<file path="config.mk">
export PLATFORM = asap7
export DESIGN_NAME = display_scan
export DESIGN_NICKNAME = d
export VERILOG_FILES = /design/src/rtl/display_scan.sv
export SDC_FILE = /design/constraint.sdc
export NUM_CORES = 1
export LEC_CHECK = 0
export BUFFER_PORTS_ARGS = -buffer_cell BUFx2_ASAP7_75t_R
export CAP_MARGIN = 0
export CORE_UTILIZATION = 55
export CORNER = TC
export CTS_BUF_LIST = BUFx16f_ASAP7_75t_R
export DETAILED_ROUTE_END_ITERATION = 10
export HOLD_SLACK_MARGIN = 5.0
export PLACE_DENSITY = 0.8
export SYNTH_ARGS = -nofsm -noshare
export SYNTH_HDL_FRONTEND = slang
export SYNTH_SLANG_ARGS = --single-unit
</file>
<file path="constraint.sdc">
# times in ps, capacitances in fF
create_clock -name clk -period 320 [get_ports clk]
set_clock_uncertainty 5 [all_clocks]
set_input_delay 64 -clock clk [delete_from_list [all_inputs] [get_ports clk]]
set_output_delay 64 -clock clk [all_outputs]
set_load 1 [all_outputs]
</file>
<file path="src/rtl/display_scan.sv">
// Four-digit multiplexed seven-segment scanner for a keypad lock: shifts entered
// digits into a 4-slot buffer and shows a blinking "Err " while the lock is in error.
module display_scan #(
    parameter int REFRESH_DIV = 50000,
    parameter int BLINK_SCANS = 64
) (
    input  logic       clk,
    input  logic       rst_n,
    input  logic [3:0] digit_in,
    input  logic       digit_valid,
    input  logic       clear,
    input  logic       err,
    output logic [3:0] code,
    output logic [3:0] an,
    output logic [2:0] entry_count
);

    localparam logic [15:0] RMAX  = 16'(REFRESH_DIV - 1);
    localparam logic [7:0]  BMAX  = 8'(BLINK_SCANS);
    localparam logic [3:0]  BLANK = 4'hE;

    typedef enum logic {ENTRY, ERROR} state_t;

    state_t          state_q, state_d;
    logic [3:0][3:0] slots;
    logic [2:0]      count_q;
    logic [15:0]     rcnt;
    logic [1:0]      idx;
    logic [7:0]      blink_cnt;
    logic            blink_on;

    logic            wrap, scan_done, enter_err, wipe, accept;
    logic [3:0]      glyph;

    assign wrap      = (rcnt == RMAX);
    assign scan_done = wrap && (idx == 2'd3);

    always_ff @(posedge clk or negedge rst_n) begin
        if (!rst_n) state_q <= ENTRY;
        else        state_q <= state_d;
    end

    always_comb begin
        state_d = state_q;
        case (state_q)
            ENTRY:   if (err)  state_d = ERROR;
            ERROR:   if (!err) state_d = ENTRY;
            default: state_d = ENTRY;
        endcase
    end

    always_comb begin
        enter_err = (state_q == ENTRY) && err;
        wipe      = clear || enter_err;
        accept    = (state_q == ENTRY) && digit_valid && (digit_in <= 4'd9) && (count_q < 3'd4);
        glyph     = BLANK;
        if (state_q == ENTRY) begin
            glyph = slots[idx];
        end else if (blink_on) begin
            case (idx)
                2'd3:    glyph = 4'hC;
                2'd2:    glyph = 4'hD;
                2'd1:    glyph = 4'hD;
                default: glyph = BLANK;
            endcase
        end
    end

    always_ff @(posedge clk or negedge rst_n) begin
        if (!rst_n) begin
            slots     <= {4{BLANK}};
            count_q   <= 3'd0;
            rcnt      <= 16'd0;
            idx       <= 2'd0;
            blink_cnt <= 8'd0;
            blink_on  <= 1'b1;
            an        <= 4'b1110;
            code      <= BLANK;
        end else begin
            rcnt <= wrap ? 16'd0 : rcnt + 16'd1;
            if (wrap) idx <= idx + 2'd1;

            if (wipe) begin
                slots   <= {4{BLANK}};
                count_q <= 3'd0;
            end else if (accept) begin
                slots   <= {slots[2:0], digit_in};
                count_q <= count_q + 3'd1;
            end

            // Half-period is measured in whole scans, restarted on each error entry.
            if (enter_err) begin
                blink_cnt <= 8'd0;
                blink_on  <= 1'b1;
            end else if ((state_q == ERROR) && scan_done) begin
                if (blink_cnt + 8'd1 == BMAX) begin
                    blink_cnt <= 8'd0;
                    blink_on  <= ~blink_on;
                end else begin
                    blink_cnt <= blink_cnt + 8'd1;
                end
            end

            an   <= ~(4'b0001 << idx);
            code <= glyph;
        end
    end

    assign entry_count = count_q;

endmodule

</file>
==> flow_summary.yaml, run 1 <==
timing:
  final_hold_viol_count: 0
  drv_slew: 0
  fin_crit_sh_pct: 98.11
  finalSetupViolCount: 0
  worst_slew_pin_slew_ps: 163.1
  max_slew_margin_pct: 49.04
  max_freq_ghz: 3.185
  rsz0062_at_grt: "no"
  fin_setup_tns_ps: 0
  min_period_ps: 314.0
run:
  drv_cap: 0
route:
  remaining_drc_errors: 0
  dr_total_vias: 2575
  post_drt_wl_per_cell_um: 1.492
  via_per_inst: 6.205
  antenna_left: 0
  first_pass_iters: 4
  drtIter0Drc: 39
  drt-total-wl_um: 619
logic_synthesis:
  synth_area_leader_cell: "DFFASRHQNx1"
  synth_cell_types: 29
  syn_avg_cell_area_um2: 0.1491
  syn-cell-area_um2: 40.40
  synthTopCellsByArea: "DFFASRHQNx1 (52%), AO21x1 (5.6%), NAND2x1 (5.4%), AND3x1 (3.7%), INVx1 (3.6%)"
  syn_inst: 271
  synth-seq-area-share_pct: 51.61
  ys_ff_latch: 55
  synth_top_area_share_pct: 51.61
  synthArstFlopShare_pct: 100.0
  ys.flop_type: "DFFASRHQNx1"
  ys_warn_count: 1
min_path:
  whs_path_depth: 1
  hold_end: "state_q$_DFF_PN0_"
  hp-class: "input pin to flip-flop"
  min_from: "err"
placed_design:
  hpwl_um: 469
  io_buffers: 19
  placed_area_um2: 46.20
  gp_congestion: 0.5569
worst_setup_path:
  reg2reg_from: "rcnt[2]$_DFF_PN0_"
  worstPathArrival_ps: 344
  required_ps: 350
  regToRegSetupSlack_ps: 6
  path_class: "flip-flop to flip-flop"
  r2r-end: "rcnt[15]$_DFF_PN0_"
  crit_fanout: 7
  start_kind: "flip-flop"
  end_kind: "flip-flop"
  rr_worst_depth: 5
global_routing:
  grt_pass1_vias: 2393
  globalRouteTotalUtil_pct: 7.254
  grt_pass1_wl_um: 1061
  use_m4_pct: 2.264
  overflow: 0
  grt_start_max_net_pins: 31
  grt-busiest-layer: "M2"
  grt_use_m2_pct: 17.63
  use_m3_pct: 13.91
clock_tree:
  cts.clk_slew.worst_paths_ps: 12
  cts_tree: "done"
  cts_sinks: 55
  cts_buffer_depth: 2
  cts-root-buf: "BUFx16f"
  cts_hold_buf: 0
  cts_resized: 0
  post_cts.repair.setup_buffers: 0
  cts.htree.levels: 2
  insertion_delay_ps: 41
  cts_inserted_buffers: 5
floorplan:
  ios: 20
  num_rows: 31
  start_util_pct: 56.57
  fp.dieH_um: 10.57
  die_area_um2: 111.7
  die_w_um: 10.57
  core_um2: 71.41
final_layout:
  antennaDiodeCount: 0
  final_area_um2: 47.95
  nets: 361
  drive_gt1_share_pct: 23.51
  syn_to_final_growth_pct: 18.69
power_and_ir_drop:
  powerDensity_nw_per_um2: 7311
  p_leak_nw: 37.06
  ir_drop_mv: 3.792
run_status:
  status: "completed"
-- final cells by class --
| class | instances | area [µm²] |
|---|---|---|
| inverter | 33 | 1.443 |
| clock buffer | 5 | 1.604 |
| sequential | 55 | 20.85 |
| tap | 62 | 1.808 |
| multi-input combinational | 170 | 17.18 |
| tie | 55 | 2.406 |
| fill | 379 | 23.46 |
| timing repair buffer | 32 | 2.522 |
| clock inverter | 3 | 0.1458 |
-- stage by stage --
step	hold WS [ps]	power (W)	util, %	worst slack (ps)	std cells
finish	22.32	0.0003506	67.15	6.041	415
global route	20.69	0.0003599	67.15	1.526	415
CTS	21.59	0.0003521	67.15	8.594	415
detailed placement	57.42	0.0001731	64.70	9.817	407
global placement	56.97	0.0001730	64.70	15.28	407
floorplan	32.33	0.0001637	-	17.59	325
-- routing by layer --
layer | vias to the layer above | wire, µm
M7 | - | 0
M6 | 0 | 0
M5 | 0 | 14
M4 | 13 | 62
M3 | 147 | 301
M2 | 1410 | 241
M1 | 1005 | -
-- Yosys cell counts, types with 2 or more instances --
library cell	number
AND5x1	2
OA21x2	5
XOR2x2	6
OR3x1	15
XNOR2x2	6
DFFASRHQNx1	55
OR2x2	7
AO21x1	26
OR4x1	6
AND3x1	17
OAI21x1	12
INVx1	33
AND4x1	4
OA211x2	8
NAND2x1	25
BUFx2	11
NOR2x1	10
AOI21x1	2
AND2x2	11
-- cell usage in the layout, fill, tap and decap left out, types with 2 or more instances in the layout --
cell | synthesis | final
DFFASRHQNx1 | 55 | 55
TIEHIx1 | 1 | 55
INVx1 | 33 | 35
AO21x1 | 26 | 26
NAND2x1 | 25 | 25
BUFx2 | 11 | 19
AND3x1 | 17 | 17
OR3x1 | 15 | 15
BUFx3 | 1 | 13
OAI21x1 | 12 | 12
AND2x2 | 11 | 11
NOR2x1 | 10 | 10
OA211x2 | 8 | 8
OR2x2 | 7 | 7
OR4x1 | 6 | 6
XOR2x2 | 6 | 6
XNOR2x2 | 6 | 6
OA21x2 | 5 | 5
BUFx16f | 0 | 5
AND4x1 | 4 | 4
AND5x1 | 2 | 2
AOI21x1 | 2 | 2
-- critical path, stage by stage (launching register included) --
cell and delay [ps]:
DFFASRHQNx1 75, OR5x1 68, OR4x1 65, OR4x1 49
AND3x1 20, AO21x2 25
-- how the worst max path moves through the flow --
stage,startpoint,endpoint,slack (ps),cells past startpoint
6_report,rcnt[2]$_DFF_PN0_,rcnt[15]$_DFF_PN0_,6,5
3_5_place_dp,rcnt[2]$_DFF_PN0_,rcnt[15]$_DFF_PN0_,10,5
4_1_cts,rcnt[2]$_DFF_PN0_,rcnt[15]$_DFF_PN0_,9,5
2_1_floorplan,rcnt[0]$_DFF_PN0_,rcnt[15]$_DFF_PN0_,18,6
3_3_place_gp,rcnt[2]$_DFF_PN0_,rcnt[15]$_DFF_PN0_,15,5
5_1_grt,rcnt[2]$_DFF_PN0_,rcnt[15]$_DFF_PN0_,2,5
-- power by group --
part / internal, W / switching, W
Sequential: 0.000142 / 0.00000150
Clock: 0.000110 / 0.0000700
Combinational: 0.00000918 / 0.0000184
Total: 0.000261 / 0.0000898
-- registers in the layout (all words and copies together), names as in the netlist, 2 cells and up --
register and flops:
slots 16, entry_count 3, idx 2, rcnt 16, an 4, code 4, blink_cnt 8
-- logic make-up after synthesis --
group           count (synthesis)  synth area share (%)
compound gates                 57                 14.72
simple gates                  100                 22.59
other cells                     1                0.1083
xor+xnor                       13                 5.197
flops                          55                 51.61
buf+inv                        45                 5.774
(Power assumes the default switching activity.)
==> run 2, diff against run 1 <==
==> constraint.sdc (replaced) <==
# times in ps, capacitances in fF
create_clock -name clk -period 390 [get_ports clk]
set_clock_uncertainty 5 [all_clocks]
set_input_delay 78 -clock clk [delete_from_list [all_inputs] [get_ports clk]]
set_output_delay 78 -clock clk [all_outputs]
set_load 1 [all_outputs]
==> run 2 against run 1 <==
- total power down 18%
- register-to-register slack better by 65 ps
- setup slack better by 65 ps
- cell area down 2.1%
- routed wire length up 2.3%
- non-clock buffer count down 11
- largest cell class unchanged
==> flow_summary.yaml, run 2 (same netlist as run 1, synthesis figures left out) <==
global_routing:
  grt_pass1_wl_um: 1067
  grt_use_m2_pct: 16.52
  globalRouteTotalUtil_pct: 7.344
  grt_start_max_net_pins: 41
  use_m3_pct: 15.03
  grt_pass1_vias: 2380
  use_m4_pct: 2.446
  grt-busiest-layer: "M2"
  overflow: 0
worst_setup_path:
  r2r-end: "rcnt[15]$_DFF_PN0_"
  worstPathArrival_ps: 348
  path_class: "flip-flop to flip-flop"
  crit_fanout: 7
  regToRegSetupSlack_ps: 71
  rr_worst_depth: 5
  reg2reg_from: "rcnt[0]$_DFF_PN0_"
  required_ps: 419
  end_kind: "flip-flop"
  start_kind: "flip-flop"
clock_tree:
  cts_buffer_depth: 2
  cts.htree.levels: 2
  cts_sinks: 55
  cts_inserted_buffers: 5
  cts_resized: 0
  cts.clk_slew.worst_paths_ps: 12
  insertion_delay_ps: 42
  post_cts.repair.setup_buffers: 0
  cts_tree: "done"
  cts-root-buf: "BUFx16f"
  cts_hold_buf: 0
final_layout:
  drive_gt1_share_pct: 21.11
  final_cell_mix: "DFFASRHQNx1 (55), TIEHIx1 (55), INVx1 (34), AO21x1 (26), NAND2x1 (25)"
  largestRegisters: "rcnt: 16 flops, slots: 16 flops, blink_cnt: 8 flops"
  syn_to_final_growth_pct: 16.24
  nets: 350
  fin_util_pct: 65.76
  antennaDiodeCount: 0
power_and_ir_drop:
  powerDensity_nw_per_um2: 6142
  p_leak_nw: 35.28
  ir_drop_mv: 2.867
timing:
  final_hold_viol_count: 0
  max_slew_margin_pct: 33.48
  drv_slew: 0
  min_period_ps: 318.7
  worst_slew_pin_slew_ps: 212.9
  finalSetupViolCount: 0
  fin_crit_sh_pct: 81.71
  rsz0062_at_grt: "no"
  fin_setup_tns_ps: 0
  max_freq_ghz: 3.138
min_path:
  whs_path_depth: 1
  min_from: "err"
  hp-class: "input pin to flip-flop"
  hold_end: "state_q$_DFF_PN0_"
run_status:
  status: "completed"
placed_design:
  hpwl_um: 453.3
  io_buffers: 19
  gp_congestion: 0.5562
route:
  first_pass_iters: 3
  via_per_inst: 6.325
  drtIter0Drc: 77
  dr_total_vias: 2549
  drt-total-wl_um: 633
  post_drt_wl_per_cell_um: 1.571
  antenna_left: 0
  remaining_drc_errors: 0
floorplan:
  num_rows: 31
  fp.dieH_um: 10.57
  ios: 20
  core_um2: 71.41
  start_util_pct: 56.57
  die_area_um2: 111.7
  die_w_um: 10.57
run:
  drv_cap: 0
[run 2: cell type report]
| type | instances | area (µm²) |
|---|---|---|
| clock buffers | 5 | 1.604 |
| tie cells | 55 | 2.406 |
| repair buffers | 21 | 1.560 |
| inverters | 33 | 1.443 |
| flip-flops and latches | 55 | 20.85 |
| well taps | 62 | 1.808 |
| fillers | 368 | 24.45 |
| clock inverters | 2 | 0.1166 |
| multi-input cells | 170 | 17.18 |
[run 2: metrics by stage]
step	hold WS (ps)	instances	setup WS, ps	power (W)	instance area, µm²
after floorplan	46.33	325	87.59	0.0001344	42.76
after global placement	55.20	396	79.54	0.0001407	45.24
after detailed placement	56.45	396	75.32	0.0001409	45.24
after CTS	35.86	403	74.16	0.0002894	46.96
after global routing	35.27	403	65.61	0.0002953	46.96
final	36.70	403	71.33	0.0002885	46.96
[run 2: worst max-delay path by stage]
stage,start,endpoint,slack [ps],depth (start not counted)
6_report,rcnt[0]$_DFF_PN0_,rcnt[15]$_DFF_PN0_,71,5
5_1_grt,rcnt[0]$_DFF_PN0_,rcnt[15]$_DFF_PN0_,66,5
4_1_cts,rcnt[0]$_DFF_PN0_,rcnt[15]$_DFF_PN0_,74,5
3_5_place_dp,state_q$_DFF_PN0_,entry_count[2]$_DFFE_PN0P_,75,4
3_3_place_gp,rcnt[0]$_DFF_PN0_,rcnt[15]$_DFF_PN0_,80,5
2_1_floorplan,rcnt[0]$_DFF_PN0_,rcnt[15]$_DFF_PN0_,88,6
[run 2: metal layers]
layer	wire length, µm	share of wire [%]	vias to the layer above
M6	0	0	0
M5	14	2.2	0
M1	-	-	983
M4	63	10	11
M7	0	0	-
M3	323	51	132
M2	232	37	1423
[run 2: report_power, final]
part	internal (W)	leakage, nW	switching, W
clock	0.0000903	2.66	0.0000595
sequential	0.000116	9.27	0.00000143
combinational	0.00000651	23.3	0.0000147
[run 2: critical path: stages (launching register included)]
cell         delay, ps
DFFASRHQNx1         78
OR5x1               71
OR4x1               65
OR4x1               48
AND3x1              19
AO21x2              24
==> run 3, diff against run 2 <==
--- a/config.mk
+++ b/config.mk
@@ -5,6 +5,7 @@
 export SDC_FILE = /design/constraint.sdc
 export NUM_CORES = 1
 export LEC_CHECK = 0
+export ABC_AREA = 1
 export BUFFER_PORTS_ARGS = -buffer_cell BUFx2_ASAP7_75t_R
 export CAP_MARGIN = 0
 export CORE_UTILIZATION = 55
==> constraint.sdc (replaced) <==
# times in ps, capacitances in fF
create_clock -name clk -period 330 [get_ports clk]
set_clock_uncertainty 5 [all_clocks]
set_input_delay 66 -clock clk [delete_from_list [all_inputs] [get_ports clk]]
set_output_delay 66 -clock clk [all_outputs]
set_load 1 [all_outputs]
==> run 3 against run 2 <==
- count of clock-buffer cells in the layout unchanged
- die area increased by 4.3%
- combinational power increased by 57%
- register-to-register slack got worse by 18 ps
- setup slack got worse by 18 ps
- routed wire length increased by 1.9%
- critical path type unchanged
==> flow_summary.yaml, run 3 <==
route:
  m3_length_um: 323
  antenna_left: 0
  dr_total_vias: 2635
  drt-total-wl_um: 645
  post_drt_wl_per_cell_um: 1.479
  via_per_inst: 6.044
  route.m4.wl_um: 69
  drtIter0Drc: 62
  remaining_drc_errors: 0
  first_pass_iters: 2
  wl_m2_um: 240
timing:
  min_period_ps: 276.3
  fin_worst_hold_slack_ps: 24.92
  max_slew_margin_pct: 44.69
  fin_setup_tns_ps: 0
  max_freq_ghz: 3.619
  rsz0062_at_grt: "no"
  drv_slew: 0
  final_hold_viol_count: 0
  fin_crit_sh_pct: 83.72
  worst_slew_pin_slew_ps: 177.0
  fin_ws_ps: 53.72
  finalSetupViolCount: 0
logic_synthesis:
  synth_cell_types: 29
  synthTopCellsByArea: "DFFASRHQNx1 (49%), AO21x1 (5.3%), INVx1 (5.1%), NOR2x1 (5.1%), OAI21x1 (4.9%)"
  synth-seq-area-share_pct: 49.01
  synth_top_area_share_pct: 49.01
  syn-cell-area_um2: 42.54
  ys_ff_latch: 55
  synth.top_cells.by_count: "DFFASRHQNx1 (55), INVx1 (50), AO21x1 (26)"
  synth_area_leader_cell: "DFFASRHQNx1"
  ys_warn_count: 1
  ys.flop_type: "DFFASRHQNx1"
  yosysMostFrequentCell: "DFFASRHQNx1"
  syn_inst: 292
  synthArstFlopShare_pct: 100.0
  syn_avg_cell_area_um2: 0.1457
worst_setup_path:
  start_kind: "flip-flop"
  rr_worst_depth: 6
  setup.worst_path.start: "state_q$_DFF_PN0_"
  path_class: "flip-flop to flip-flop"
  regToRegSetupSlack_ps: 54
  worstPathArrival_ps: 291
  end_kind: "flip-flop"
  r2r-end: "slots[8]$_DFFE_PN0P_"
  crit_fanout: 16
  reg2reg_from: "state_q$_DFF_PN0_"
  required_ps: 345
power_and_ir_drop:
  p_leak_nw: 36.12
  powerDensity_nw_per_um2: 7242
  ir_drop_mv: 4.168
clock_tree:
  cts_inserted_buffers: 5
  cts_tree: "done"
  cts.htree.levels: 2
  cts_resized: 0
  cts.clk_slew.worst_paths_ps: 13
  cts_sinks: 55
  post_cts.repair.setup_buffers: 0
  cts-root-buf: "BUFx16f"
  cts_hold_buf: 0
  insertion_delay_ps: 42
  cts_buffer_depth: 2
placed_design:
  dp_worst_setup_slack_ps: 52.10
  hpwl_um: 510.5
  io_buffers: 19
  gp_congestion: 0.5312
  placed_area_um2: 47.81
global_routing:
  overflow: 0
  grt_start_max_net_pins: 32
  globalRouteTotalUtil_pct: 7.384
  grt_pass1_wl_um: 1093
  grt_pass1_vias: 2432
floorplan:
  die_w_um: 10.80
  start_util_pct: 56.29
  core_um2: 75.58
  die_area_um2: 116.5
  fp.dieH_um: 10.80
  num_rows: 32
  ios: 20
final_layout:
  final_cell_mix: "DFFASRHQNx1 (55), TIEHIx1 (55), INVx1 (50), AO21x1 (26), NOR2x1 (25)"
  antennaDiodeCount: 0
  drive_gt1_share_pct: 20.97
  largestRegisters: "rcnt: 16 flops, slots: 16 flops, blink_cnt: 8 flops"
  final_area_um2: 49.64
  nets: 380
  syn_to_final_growth_pct: 16.69
min_path:
  min_from: "err"
  hold_end: "state_q$_DFF_PN0_"
  whs_path_depth: 1
  hp-class: "input pin to flip-flop"
run:
  drv_cap: 0
run_status:
  status: "completed"
-- run 3: changes by cell type after synthesis, moves of 6 or more --
cell,previous run,this run
NOR2x1,10,25
BUFx2,11,0
OA211x2,8,0
NAND2x1,25,19
OAI21x1,12,18
AOI21x1,2,11
INVx1,33,50
NOR2x2,0,8
OR4x1,6,0
OR2x2,7,1
-- run 3: report_power, final --
| part | internal [W] | switching (W) |
|---|---|---|
| registers | 0.000140 | 0.00000349 |
| clock network | 0.000109 | 0.0000739 |
| logic | 0.0000106 | 0.0000229 |
-- run 3: area by class of cell --
cell class	instances	area (µm²)
clock buffer	5	1.604
clock inverter	3	0.2333
fill	392	25.94
inverter	56	2.581
multi-input combinational	175	18.37
sequential	55	20.85
tap	64	1.866
tie	55	2.406
timing repair buffer	23	1.735
-- run 3: cell families after synthesis --
family | Yosys count | synth area share, %
flops | 55 | 49.01
xor+xnor | 10 | 3.770
other cells | 1 | 0.1028
simple gates | 99 | 22.93
buf+inv | 61 | 7.711
compound gates | 66 | 16.48
-- run 3: worst max-delay path by stage --
stage                                  to  slack [ps]  depth (start not counted)
floorplan              rcnt[12]$_DFF_PN0_          72                          8
global placement     slots[4]$_DFFE_PN0P_          57                          7
detailed placement  slots[12]$_DFFE_PN0P_          52                          7
CTS                    rcnt[11]$_DFF_PN0_          56                          7
global route           rcnt[11]$_DFF_PN0_          46                          7
finish               slots[8]$_DFFE_PN0P_          54                          6
-- run 3: critical path: stages (launching register included) --
cell	delay, ps
DFFASRHQNx1	72
INVx3	16
OR3x1	37
NOR2x2	35
INVx1	37
OR3x1	40
OAI21x1	10
-- run 3: stage by stage --
step | util (%) | power (W) | cells
after CTS | 65.68 | 0.0003610 | 436
final | 65.68 | 0.0003595 | 436
after global routing | 65.68 | 0.0003686 | 436
after global placement | 63.25 | 0.0001790 | 428
after floorplan | - | 0.0001711 | 346
after detailed placement | 63.25 | 0.0001794 | 428
-- run 3: per-layer routing --
layer / vias to the layer above / track usage (%) / part of all wire [%]
M7: - / 0 / 0
M3: 144 / 14.95 / 50
M4: 15 / 1.996 / 11
M6: 0 / 0 / 0
M2: 1455 / 17.50 / 37
M5: 0 / 1.667 / 1.7
M1: 1021 / - / -
